--- src/rtl/seq_div_pkg.sv ---
// Shared arithmetic-datapath definitions: FSM state encoding (common with
// seq_mult), default operand widths and a constant-width helper.
package seq_div_pkg;

  typedef enum logic [1:0] {
    IDLE = 2'd0,
    BUSY = 2'd1,
    DONE = 2'd2
  } state_t;

  localparam int unsigned DIVIDEND_LENGTH_DEF = 5;
  localparam int unsigned DIVISOR_LENGTH_DEF  = 2;

  // Bits needed to hold values 0..value-1; never returns less than 1.
  function automatic int unsigned clog2(input int unsigned value);
    int unsigned result;
    int unsigned v;
    result = 0;
    v = (value > 1) ? value - 1 : 1;
    while (v != 0) begin
      result = result + 1;
      v = v >> 1;
    end
    return result;
  endfunction

endpackage

--- src/rtl/seq_div_if.sv ---
// Operand/result bundle for seq_div: ab_valid/ab_ready operand handshake and
// z_valid result strobe, same shape as the seq_mult bus.
interface seq_div_if #(
  parameter int unsigned Dividend_length = seq_div_pkg::DIVIDEND_LENGTH_DEF,
  parameter int unsigned Divisor_length  = seq_div_pkg::DIVISOR_LENGTH_DEF
);

  logic [Dividend_length-1:0] a;
  logic [Divisor_length-1:0]  b;
  logic                       ab_valid;
  logic                       ab_ready;
  logic [Dividend_length-1:0] q;
  logic [Divisor_length-1:0]  r;
  logic                       z_valid;
  logic                       div_by_zero;

  modport master (
    output a, b, ab_valid,
    input  ab_ready, q, r, z_valid, div_by_zero
  );

  modport slave (
    input  a, b, ab_valid,
    output ab_ready, q, r, z_valid, div_by_zero
  );

endinterface

--- src/rtl/seq_div_step.sv ---
// One restoring-division step: shift in the next dividend bit, trial-subtract
// the divisor and either keep the difference or restore.
module div_step #(
  parameter int unsigned Divisor_length = 2
) (
  input  logic [Divisor_length-1:0] rem_in,
  input  logic                      bit_in,
  input  logic [Divisor_length-1:0] divisor,
  output logic [Divisor_length-1:0] rem_out,
  output logic                      q_bit
);

  logic [Divisor_length:0] shifted;
  logic [Divisor_length:0] diff;

  // The kept remainder is always below the divisor, so only the shifted
  // value and the trial difference need the extra sign bit.
  always_comb begin
    shifted = {rem_in, bit_in};
    diff    = shifted - {1'b0, divisor};
    q_bit   = ~diff[Divisor_length];
    rem_out = q_bit ? diff[Divisor_length-1:0] : shifted[Divisor_length-1:0];
  end

endmodule

--- src/rtl/seq_div.sv ---
// Sequential restoring divider: one quotient bit per clock, quotient and
// remainder presented with a one-cycle z_valid strobe.
module seq_div
  import seq_div_pkg::*;
#(
  parameter int unsigned Dividend_length = DIVIDEND_LENGTH_DEF,
  parameter int unsigned Divisor_length  = DIVISOR_LENGTH_DEF
) (
  input  logic       clk,
  input  logic       rst,
  seq_div_if.slave   bus
);

  localparam int unsigned DL = Dividend_length;
  localparam int unsigned DW = Divisor_length;
  localparam int unsigned CW = clog2(DL + 1);
  localparam logic [CW-1:0] CNT_LOAD = CW'(DL);
  localparam logic [CW-1:0] CNT_ONE  = CW'(1);

  state_t          state;
  logic [DL-1:0]   dvd;
  logic [DW-1:0]   dvs;
  logic [DW-1:0]   rem;
  logic [CW-1:0]   cnt;
  logic [DL-1:0]   q_reg;
  logic [DW-1:0]   r_reg;
  logic            dbz_reg;

  logic            accept;
  logic [DW-1:0]   rem_next;
  logic            q_bit;
  logic [DL-1:0]   quo_next;

  div_step #(
    .Divisor_length(DW)
  ) u_step (
    .rem_in  (rem),
    .bit_in  (dvd[DL-1]),
    .divisor (dvs),
    .rem_out (rem_next),
    .q_bit   (q_bit)
  );

  // Dividend bits leave at the top while quotient bits enter at the bottom,
  // so after the last step the dividend register holds the quotient.
  assign quo_next = {dvd[DL-2:0], q_bit};

  assign bus.ab_ready    = (state == IDLE) || (state == DONE);
  assign accept          = bus.ab_valid && bus.ab_ready;
  assign bus.z_valid     = (state == DONE);
  assign bus.q           = q_reg;
  assign bus.r           = r_reg;
  assign bus.div_by_zero = dbz_reg;

  always_ff @(posedge clk or negedge rst) begin
    if (!rst) begin
      state   <= IDLE;
      dvd     <= '0;
      dvs     <= '0;
      rem     <= '0;
      cnt     <= '0;
      q_reg   <= '0;
      r_reg   <= '0;
      dbz_reg <= 1'b0;
    end else begin
      case (state)
        IDLE, DONE: begin
          if (accept) begin
            dvd   <= bus.a;
            dvs   <= bus.b;
            rem   <= '0;
            cnt   <= CNT_LOAD;
            state <= BUSY;
          end else begin
            state <= IDLE;
          end
        end
        BUSY: begin
          dvd <= quo_next;
          rem <= rem_next;
          cnt <= cnt - CNT_ONE;
          if (cnt == CNT_ONE) begin
            state <= DONE;
            if (dvs == '0) begin
              q_reg   <= '1;
              r_reg   <= '0;
              dbz_reg <= 1'b1;
            end else begin
              q_reg   <= quo_next;
              r_reg   <= rem_next;
              dbz_reg <= 1'b0;
            end
          end
        end
        default: state <= IDLE;
      endcase
    end
  end

endmodule

--- src/flat_wrapper.sv ---
// flat-port wrapper written by rule: the top's interface ports become plain ports
module seq_div_flat import seq_div_pkg::*;
#(
  parameter int unsigned Dividend_length = DIVIDEND_LENGTH_DEF,
  parameter int unsigned Divisor_length  = DIVISOR_LENGTH_DEF
)
  (clk, rst, bus_a, bus_b, bus_ab_valid, bus_ab_ready, bus_q, bus_r, bus_z_valid, bus_div_by_zero);
  seq_div_if #(.Dividend_length(Dividend_length), .Divisor_length(Divisor_length)) bus_i ();
  input  logic clk;
  input  logic rst;
  input wire logic [$bits(bus_i.a)-1:0] bus_a;
  input wire logic [$bits(bus_i.b)-1:0] bus_b;
  input wire logic [$bits(bus_i.ab_valid)-1:0] bus_ab_valid;
  output wire logic [$bits(bus_i.ab_ready)-1:0] bus_ab_ready;
  output wire logic [$bits(bus_i.q)-1:0] bus_q;
  output wire logic [$bits(bus_i.r)-1:0] bus_r;
  output wire logic [$bits(bus_i.z_valid)-1:0] bus_z_valid;
  output wire logic [$bits(bus_i.div_by_zero)-1:0] bus_div_by_zero;
  assign bus_i.a = bus_a;
  assign bus_i.b = bus_b;
  assign bus_i.ab_valid = bus_ab_valid;
  assign bus_ab_ready = bus_i.ab_ready;
  assign bus_q = bus_i.q;
  assign bus_r = bus_i.r;
  assign bus_z_valid = bus_i.z_valid;
  assign bus_div_by_zero = bus_i.div_by_zero;
  seq_div #(.Dividend_length(Dividend_length), .Divisor_length(Divisor_length)) u_core (.clk(clk), .rst(rst), .bus(bus_i));
endmodule
--- config.mk ---
export PLATFORM = asap7
export DESIGN_NAME = seq_div_flat
export DESIGN_NICKNAME = d
export VERILOG_FILES = /design/src/rtl/seq_div_pkg.sv /design/src/rtl/seq_div_if.sv /design/src/rtl/seq_div_step.sv /design/src/rtl/seq_div.sv /design/src/flat_wrapper.sv
export SDC_FILE = /design/constraint.sdc
export NUM_CORES = 1
export LEC_CHECK = 0
export ABC_AREA = 0
export BUFFER_PORTS_ARGS = -buffer_cell BUFx2_ASAP7_75t_R
export CAP_MARGIN = 0
export CORE_ASPECT_RATIO = 2
export CORE_MARGIN = 1
export CORE_UTILIZATION = 50
export CORNER = WC
export DETAILED_ROUTE_END_ITERATION = 10
export PLACE_DENSITY = 0.76
export RECOVER_POWER = 100
export SYNTH_ARGS = -nofsm -noshare
export SYNTH_HDL_FRONTEND = slang
export SYNTH_SLANG_ARGS = --single-unit
--- constraint.sdc ---
# times in ps, capacitances in fF
create_clock -name clk -period 460 [get_ports clk]
set_input_delay 46 -clock clk [delete_from_list [all_inputs] [get_ports clk]]
set_output_delay 46 -clock clk [all_outputs]
set_load 10 [all_outputs]
Word-level counts from Yosys, hierarchy flattened
Index checks and enable logic that the tools add are counted.

Bits in registers: 22. Output and inout port bits: 10. Input port bits: 10. Logic and storage cells: 38.

Bitwise operators: 1. Muxes and demuxes: 13. Reduce and logical (&&, ||, !) cells: 9. Eq/ne operators: 5. $add $sub $neg: 2.

Operators with widths (count): $mux 5 (2); $pmux 5 s2 (1); $mux 2 (4); $pmux 2 s2 (2); $pmux 3 s2 (1); $reduce_and 2->1 (3); $logic_not 2->1 (2); $ne 2x1->1 const B (2); $eq 3x1->1 const B (1); $mux 3 (1); $sub 3x1->3 const B (1); $sub 3x2->3 (1); $eq 2x1->1 const B (1); $eq 2x2->1 const B (1); $mux 1 (2); $reduce_bool 2->1 (1); $reduce_or 2->1 (1); $logic_and 1x1->1 (1); $logic_or 1x1->1 (1); $not 1->1 (1).

Longest topological paths before layout
Gate-level depths: netlist of run 1.

Word-level depth: 5. Depth in mapped cells: 8. Gate-level depth less buffers: 7.

By module
From an unflattened synthesis of run 1, not the netlist that was laid out.

Cells, all modules: 113. Area, all modules: 16.359 sq um.

By module, submodules not included: seq_div (times used 1, cells each 102, area an instance 15.192 sq um); div_step (times used 1, cells each 11, area an instance 1.166 sq um).

Least setup slack after synthesis of run 1
OpenSTA, ideal clock, no wires.

Path kind: reg2reg. Start: register u_core.dvs[0]. End: register u_core.rem[0]. Buffers on the path: 1. Arrival: 432.0 ps. Data required time: 448.8 ps. Setup time: 11.2 ps. Setup slack: 16.9 ps. Cell stages (with the launch flop): 9. Period minus slack after synthesis: 443.1 ps. Path through: DFFASRHQNx1 > INVx1 > NAND2x1 > FAx1 > XOR2x2 > AND2x2 > XNOR2x2 > AO32x1 > BUFx2.

Word-level cells in the longest chain between the ends: 3.

RTL lines: from (decl) (line seq_div.sv:22) `logic [DW-1:0] dvs;`; from (signal assigned) (line seq_div.sv:70) `dvs <= bus.b;`; $sub 3x2->3 (line seq_div_step.sv:20) `diff = shifted - {1'b0, divisor};`; $mux 2 (line seq_div_step.sv:22) `rem_out = q_bit ? diff[Divisor_length-1:0] : shifted[Divisor_length-1:0];`; $pmux 2 s2 (line seq_div.sv:66) `case (state)`; to (signal assigned) (line seq_div.sv:80) `rem <= rem_next;`; to (decl) (line seq_div.sv:23) `logic [DW-1:0] rem;`.

No other way between the ends. A chain may end at the register's enable or synchronous reset.

Worst setup path after layout of run 1
Same ends and word-level chain as after synthesis.

==> results.cfg, run 1 <==
[yosys]
ys_ff_latch = 22
yosys.area.top_type_share_pct = 51.86
synthArstFlopShare_pct = 100.0
synth_flop_cell = DFFASRHQNx1
syn_area_per_cell_um2 = 0.1503
syn_area_um2 = 16.08
synth_top_area_cell = DFFASRHQNx1
seq_area_frac_synth_pct = 51.86
synth_area_leaders = DFFASRHQNx1 (52%), INVx1 (5.4%), AO21x1 (4.9%), AO32x1 (4.4%), AOI21x1 (4.4%)
ys_warn_count = 1
synth_commonest_cells = DFFASRHQNx1 (22), INVx1 (20), AO21x1 (9), AO32x1 (6), AOI21x1 (6)
syn_inst = 107
synth.most_common_cell = DFFASRHQNx1
synth_cell_types = 27

[flow_run]
maxCapViolCount = 0

[cts]
tritoncts = done
root_buffer = BUFx2
htree_levels = 1
clk_pin_slew_ps = 63
cts_buffers = 3
cts_resized = 0
clkSinkCount = 22
clkLatencyLatePin_ps = 72
clk_path_buf_depth = 2

[timing]
skew_ps = 8.409
period_needed_ps = 401.5
timing.fmax_mhz = 2490
hold_violations = 0
setup_viol = 0
maxSlewHeadroom_pct = 46.61
grt_setup_unrepaired = no
timing.final.ws_setup_ps = 58.46
tightest_slew_ps = 170.8
final.setup.tns_ps = 0
slew_violations = 0
period_share_pct = 87.29

[worst_setup_path]
rr_endpoint = u_core.rem[0]
reg2reg_slack_ps = 58
cp_max_fo = 6
worstPathArrival_ps = 453
timing.rr.start = u_core.dvs[0]
cp-start-kind = flip-flop
critPathKind = flip-flop to flip-flop
reg2regPathDepth = 7
cp.required_ps = 512
cp-startpoint = u_core.dvs[0]
cp-end-kind = flip-flop

[power_and_ir_drop]
ir_worst_vdd_v = 0.003386
p_per_area_nw_per_um2 = 13570
p_total_uw = 276.6
leakage_uw = 0.1682

[placed_design]
place_ws_ps = 61.16
dp_cells = 204
port-buffer-count = 19
gp_congestion = 0.5185
dp_hpwl_um = 232.1

[floorplanning]
core_um2 = 30.87
die_h_um = 10.02
die_area_um2 = 60.22
row_count = 29
die_w_um = 6.010
io_pins = 20
start_util_pct = 52.10

[global_route]
grt_pass1_wl_um = 465
gr-usage-all-layers_pct = 6.149
gr-total-overflow = 0
grt_pass1_vias = 1079
grt_max_degree = 23

[drt]
dr.max_layer_used = M5
antenna_left = 0
initialDrtViolationCount = 24
dr_wl_m4_um = 25
via_count = 1096
wirelength_m2_um = 84
drc = 0
route.m3.wl_um = 169
wire_per_inst_um = 1.368
firstDrtPassIters = 4
drt_wl_total_um = 290
routed_via_density = 5.170

[hold_path]
hold_path_class = input port to asynchronous set/reset pin

[layout]
drive_above_1_share_pct = 32.47
n_fill_cell = 173
stdcell_count = 212
n_antenna_cell = 0
synthToLayoutAreaGrowth_pct = 26.74
fin_nets = 166

[run_status]
outcome = finished clean
## repair_timing
action	CTS	global route
hold buffers	3	1
endpoints found under the hold margin	24	1
setup buffers	0	0
endpoints found under the setup margin	0	0
## layout by cell type (no fill, tap or decap), drive strengths merged
cell,n
AOI21,6
AND4,1
AOI22,1
INV,23
AO22,1
AO21,9
OA21,3
XNOR2,2
NAND2,4
TIEHI,22
OR5,1
OR2,4
AO221,2
DFFASRHQN,22
AND2,5
AND3,5
BUF,30
OR3,2
FA,1
XOR2,1
AO32,6
NOR2,3
## worst max-delay path, cell delays in order, from the launching register on
cell and delay, ps:
DFFASRHQNx1 104, INVx1 32, NAND2x1 26, FAx1 42
XOR2x2 61, AND2x2 40, XNOR2x2 43, AO32x1 34
## area by class of cell
type / instances / area, µm² / area share (%)
Sequential cell: 22 / 8.340 / 40.92
Tie cell: 22 / 0.9623 / 4.721
Clock buffer: 3 / 0.2187 / 1.073
Timing Repair Buffer: 27 / 1.968 / 9.657
Multi-Input combinational cell: 57 / 6.036 / 29.61
Clock inverter: 1 / 0.07290 / 0.3577
Tap cell: 58 / 1.691 / 8.298
Inverter: 22 / 1.094 / 5.365
## metrics by stage
stage / cell area (µm²) / hold WS (ps) / utilization [%]
after floorplan: 17.00 / 17.75 / -
after global placement: 19.86 / 76.72 / 64.34
after detailed placement: 19.86 / 77.20 / 64.34
after CTS: 20.37 / 2.188 / 65.99
after global routing: 20.38 / 6.928 / 66.04
final: 20.38 / 6.246 / 66.04
## routing by layer
| layer | global-route usage (%) | up-vias |
|---|---|---|
| M1 | - | 420 |
| M2 | 10.55 | 594 |
| M3 | 14.37 | 66 |
| M4 | 2.307 | 16 |
| M5 | 2.239 | 0 |
| M6 | 0 | 0 |
| M7 | 0 | - |
## cell families after synthesis
logic type | share of synthesized area, %
other | 0.2720
adders and majority gates | 1.269
AOI/OAI and AO/OA | 19.13
xor gates and xnor gates | 2.992
buffers and inverters | 9.973
and+or+nand+nor | 14.51
DFF | 51.86
## how the worst max path moves through the flow
stage	end	slack, ps	cells past startpoint
after detailed placement	u_core.rem[0]	61	7
after floorplan	u_core.rem[0]	17	8
after global placement	u_core.rem[0]	71	7
final	u_core.rem[0]	58	7
after global routing	u_core.rem[0]	45	7
after CTS	u_core.rem[0]	59	7
## power by group
| group | switching, µW | internal (µW) | leakage (µW) | total (µW) |
|---|---|---|---|---|
| Sequential | 16.1 | 77.2 | 0.0543 | 93.3 |
| Combinational | 94.0 | 69.0 | 0.110 | 163 |
| Clock | 14.1 | 6.07 | 0.00389 | 20.1 |
Note: power is estimated with default switching activity, not from simulation.
==> run 2: changes to the inputs <==
Settings changed: ABC_AREA 0 to 1, CORE_MARGIN 1 to 1.5, CORE_UTILIZATION 50 to 51, PLACE_DENSITY 0.76 to 0.77.
==> results.cfg, run 2 <==
[flow_run]
maxCapViolCount = 0

[drt]
routed_via_density = 5.009
drt_wl_total_um = 311
wire_per_inst_um = 1.364
initialDrtViolationCount = 7
drc = 0
firstDrtPassIters = 2
antenna_left = 0
via_count = 1142

[global_route]
grt_pass1_wl_um = 528
gr-usage-all-layers_pct = 5.172
grt_pass1_vias = 1185
gr-total-overflow = 0
grt_max_degree = 23

[floorplanning]
die_h_um = 11.33
core_um2 = 33.24
die_w_um = 7.167
die_area_um2 = 81.23
row_count = 30
io_pins = 20
start_util_pct = 53.29

[yosys]
synth_commonest_cells = DFFASRHQNx1 (22), INVx1 (20), OAI21x1 (18), NAND2x1 (12), AND2x2 (7)
ys_warn_count = 1
syn_area_per_cell_um2 = 0.1501
syn_area_um2 = 17.72
synth.most_common_cell = DFFASRHQNx1
synth_top_area_cell = DFFASRHQNx1
syn_inst = 118
synth_area_leaders = DFFASRHQNx1 (47%), OAI21x1 (12%), NAND2x1 (5.9%), INVx1 (4.9%), NAND2x2 (4.9%)
synth_flop_cell = DFFASRHQNx1
synth_cell_types = 25
seq_area_frac_synth_pct = 47.08
synthArstFlopShare_pct = 100.0
yosys.area.top_type_share_pct = 47.08
ys_ff_latch = 22

[layout]
n_antenna_cell = 0
utilization_pct = 66.93
final_common_cell = BUFx2
final_cell_mix = BUFx2 (31), DFFASRHQNx1 (22), TIEHIx1 (22), INVx1 (21), OAI21x1 (18)
stdcell_count = 228
multi_input_area_um2 = 7.771
synthToLayoutAreaGrowth_pct = 25.59
n_fill_cell = 167
drive_above_1_share_pct = 30.95
ff_latch_area_um2 = 8.340
fin_nets = 180
finalInstanceArea_um2 = 22.25

[worst_setup_path]
worstPathArrival_ps = 439
reg2regPathDepth = 5
cpMostUsedCell = NOR2x1
slowest_delay_ps = 124
worst-path-buf-inv = 2
cp_slowest_cell = DFFASRHQNx1
cp-end-kind = flip-flop
path_cells = NOR2x1, BUFx2, NOR2x1, INVx1, OAI21x1
cp.required_ps = 502
cpLargestDelayFamily = flip-flops
cp_num_cells = 5
critPathKind = flip-flop to flip-flop
cp-start-kind = flip-flop
cp_max_fo = 7

[timing]
period_needed_ps = 397.2
period_share_pct = 86.34
skew_ps = 7.168
setup_viol = 0
grt_setup_unrepaired = no
slew_violations = 0
maxSlewHeadroom_pct = 50.31
hold_violations = 0
timing.fmax_mhz = 2518
holdWs_ps = 9.532
tightest_slew_ps = 159.0
final.setup.tns_ps = 0

[cts]
clk_path_buf_depth = 2
cts_resized = 0
htree_levels = 1
clkSinkCount = 22
clk_pin_slew_ps = 57
root_buffer = BUFx2
clkLatencyLatePin_ps = 70
cts_buffers = 3
tritoncts = done

[power_and_ir_drop]
p_per_area_nw_per_um2 = 14120
p_int_uw = 157.6
leakage_uw = 0.1756
pwr-share-seq_pct = 31.2
swShare_pct = 49.79
p_sw_uw = 156.4
ir_worst_vdd_v = 0.004012
combPwrFrac_pct = 61.2
clkPwrFrac_pct = 7.6

[hold_path]
hold_path_class = input port to asynchronous set/reset pin

[placed_design]
dp_cells = 217
gp_congestion = 0.5127
port-buffer-count = 19
dp_hpwl_um = 254.7
placed_cell_area_um2 = 21.42

[run_status]
outcome = finished clean
==> run 2: cell count changes after synthesis, moves of 3 or more <==
cell	previous run	this run
AND2x2	4	7
AND3x1	5	2
AO21x1	9	4
AO32x1	6	0
AOI21x1	6	1
AOI22x1	1	5
BUFx2	3	0
NAND2x1	4	12
NAND2x2	0	6
OAI21x1	0	18
OR2x2	3	0
==> run 2: area by class of cell <==
class                      instances  area share, %
inverter                          22          4.456
clock buffer                       4          1.769
multi-input combinational         70          34.93
tap                               60          7.864
timing repair buffer              28          9.174
tie                               22          4.325
sequential                        22          37.48
==> run 2: cells by family (layout without fill, tap and decap cells) <==
kind of cell / count (synthesis) / after routing / synth area share [%]
other: 1 / 22 / 0.2469
buffers and inverters: 25 / 54 / 8.477
DFF: 22 / 22 / 47.08
adders and majority gates: 1 / 1 / 1.152
and+or+nand+nor: 37 / 37 / 21.48
xor gates and xnor gates: 2 / 2 / 1.811
AOI/OAI and AO/OA: 30 / 30 / 19.75
==> run 2: repair_timing <==
item / CTS / global route
hold buffers: 7 / 0
setup buffers: 0 / 0
endpoints found under the hold margin: 28 / 0
==> run 2: power groups by stage <==
stage | logic, µW | clock network, µW | registers [µW]
2_1_floorplan | 167 | 0 | 102
3_3_place_gp | 191 | 0 | 99.0
3_5_place_dp | 193 | 0 | 99.9
4_1_cts | 195 | 24.3 | 98.5
5_1_grt | 202 | 25.7 | 99.9
6_report | 192 | 23.9 | 98.0
==> run 2: per-stage QoR <==
| step | setup slack, ps | total power, µW |
|---|---|---|
| 4_1_cts | 67.89 | 317.4 |
| 5_1_grt | 45.06 | 327.7 |
| 3_3_place_gp | 81.73 | 290.0 |
| 3_5_place_dp | 71.51 | 293.1 |
| 2_1_floorplan | 60.42 | 269.4 |
| 6_report | 62.82 | 314.2 |
==> run 2: final timing paths <==
path | start | end | slack, ps
worst max-delay path | u_core.state[0] | u_core.dvd[4] | 63
worst min-delay path | rst | u_core.dvd[3] | 10
worst max register to register | u_core.state[0] | u_core.dvd[4] | 63
worst min register to register | u_core.dvd[0] | u_core.dvd[0] | 86
max in group asynchronous | rst | u_core.dvd[0] | 410
min in group clk | bus_b[0] | u_core.dvs[0] | 18
==> run 2: per-layer routing <==
metal / global-route usage [%] / up-vias / routed length (µm)
M1: - / 444 / -
M2: 8.759 / 642 / 95
M3: 12.57 / 43 / 185
M4: 1.251 / 13 / 17
M5: 2.118 / 0 / 12
M6: 0 / 0 / 0
M7: 0 / - / 0
==> run 3: changes to the inputs <==
Settings changed: PLACE_DENSITY 0.77 to 0.76, SYNTH_HIERARCHICAL from default to 1, SYNTH_MINIMUM_KEEP_SIZE from default to 0.
==> results.cfg, run 3 <==
[run_status]
outcome = finished clean

[layout]
n_antenna_cell = 0
fin_nets = 188
final_common_cell = BUFx2
final_cell_mix = BUFx2 (31), INVx1 (26), OAI21x1 (25), DFFASRHQNx1 (22), TIEHIx1 (22)
stdcell_count = 236
drive_above_1_share_pct = 27.84
finalInstanceArea_um2 = 23.24
n_fill_cell = 180
synthToLayoutAreaGrowth_pct = 26.51

[timing]
tightest_slew_ps = 146.6
timing.fmax_mhz = 2276
holdWs_ps = 7.650
setup_viol = 0
hold_violations = 0
skew_ps = 6.242
slew_violations = 0
final.setup.tns_ps = 0
period_needed_ps = 439.4
period_share_pct = 95.52
grt_setup_unrepaired = no
maxSlewHeadroom_pct = 54.20

[power_and_ir_drop]
combPwrFrac_pct = 64.2
pwr-share-seq_pct = 28.4
p_sw_uw = 175.1
leakage_uw = 0.1811
swShare_pct = 52.42
clkPwrFrac_pct = 7.3
p_int_uw = 158.8
ir_worst_vdd_v = 0.005240
p_per_area_nw_per_um2 = 14380

[worst_setup_path]
worstPathArrival_ps = 485
cp.required_ps = 506
cp_max_fo = 4
cp-end-kind = flip-flop
cp-start-kind = flip-flop
critPathKind = flip-flop to flip-flop

[yosys]
synth_flop_cell = DFFASRHQNx1
syn_area_per_cell_um2 = 0.1470
syn_area_um2 = 18.37
synth_top_area_cell = DFFASRHQNx1
yosys.area.top_type_share_pct = 45.40
synth_cell_types = 24
synth_commonest_cells = INVx1 (25), OAI21x1 (25), DFFASRHQNx1 (22), NAND2x1 (10)
ys_ff_latch = 22
syn_inst = 125
synthArstFlopShare_pct = 100.0
ys_warn_count = 34
seq_area_frac_synth_pct = 45.40
synth_area_leaders = DFFASRHQNx1 (45%), OAI21x1 (16%), INVx1 (6.0%), NAND2x1 (4.8%), AOI22x1 (4.0%)

[floorplanning]
row_count = 30
start_util_pct = 53.85
die_w_um = 7.243
die_h_um = 11.49
die_area_um2 = 83.19
core_um2 = 34.12
io_pins = 20

[drt]
initialDrtViolationCount = 14
via_count = 1185
route.m3.wl_um = 189
firstDrtPassIters = 2
drc = 0
wirelength_m2_um = 100
dr_wl_m4_um = 12
antenna_left = 0
routed_via_density = 5.021
drt_wl_total_um = 312
wire_per_inst_um = 1.322

[flow_run]
maxCapViolCount = 0

[placed_design]
gp_congestion = 0.5394
dp_cells = 226
placed_cell_area_um2 = 22.48
dp_hpwl_um = 253.9
port-buffer-count = 19

[cts]
tritoncts = done
clk_pin_slew_ps = 58
cts_buffers = 3
htree_levels = 1
clk_path_buf_depth = 2
clkLatencyLatePin_ps = 71
clkSinkCount = 22
root_buffer = BUFx2

[global_route]
gr-total-overflow = 0
grt_pass1_vias = 1227
gr-usage-all-layers_pct = 4.917
grt_max_degree = 23
grt_pass1_wl_um = 527

[hold_path]
hold_path_class = input port to asynchronous set/reset pin
## run 3: cells by family (layout without fill, tap and decap cells)
group | after synthesis | in the layout | synth area share (%)
AOI/OAI and AO/OA | 36 | 36 | 23.49
xor gates and xnor gates | 3 | 3 | 2.698
adders and majority gates | 1 | 1 | 1.111
buffers and inverters | 31 | 61 | 8.095
DFF | 22 | 22 | 45.40
other | 1 | 22 | 0.2381
and+or+nand+nor | 31 | 31 | 18.97
## run 3: path summary, 6_finish.rpt
check,startpoint,to,slack (ps),cells after the start
setup / recovery,u_core/dvd[4],u_core/rem[1],21,9
hold / removal,rst,u_core/rem[1],8,2
setup reg to reg,u_core/dvd[4],u_core/rem[1],21,9
hold reg to reg,u_core/dvd[4],u_core/dvd[4],82,1
max in group asynchronous,rst,u_core/dvd[1],413,2
min in group clk,bus_b[1],u_core/dvs[1],13,3
## run 3: power by group through the flow
stage	Combinational [µW]	Sequential, µW	Clock (µW)
4_1_cts	216	96.0	24.6
3_3_place_gp	212	96.7	0
6_report	215	95.0	24.5
5_1_grt	225	96.7	25.9
3_5_place_dp	215	97.3	0
2_1_floorplan	187	97.9	0
## run 3: final cells by class
| class | count | area, µm² | share of cell area (%) |
|---|---|---|---|
| multi-input combinational | 71 | 8.442 | 36.32 |
| timing repair buffer | 28 | 2.041 | 8.783 |
| sequential | 22 | 8.340 | 35.88 |
| inverter | 29 | 1.312 | 5.646 |
| tie | 22 | 0.9623 | 4.141 |
| clock buffer | 4 | 0.3937 | 1.694 |
| tap | 60 | 1.750 | 7.528 |
## run 3: worst max-delay path: stages (launching register included)
cell	delay, ps
DFFASRHQNx1	104
INVx1	32
INVx1	25
NAND2x1	21
FAx1	120
INVx1	28
OAI21x1	25
NAND2x2	23
INVx1	17
OAI22x1	19
## run 3: timing repair
action	CTS	global route
hold buffers	5	1
setup buffers	0	0
gates resized for setup	0	0
endpoints found under the hold margin	26	1
## run 3: layer usage
| metal | share of wire [%] | global-route usage, % |
|---|---|---|
| M7 | 0 | 0 |
| M2 | 32 | 8.310 |
| M5 | 3.2 | 1.871 |
| M6 | 0 | 0 |
| M4 | 3.8 | 1.340 |
| M3 | 61 | 11.84 |
## run 3: through the flow
step,utilization [%],setup slack [ps],power [µW]
after floorplan,-,44.03,285.0
after global placement,65.90,39.36,308.6
after detailed placement,65.90,27.49,312.4
after CTS,68.12,21.33,337.0
after global routing,68.12,0.8472,347.5
final,68.12,20.61,334.1
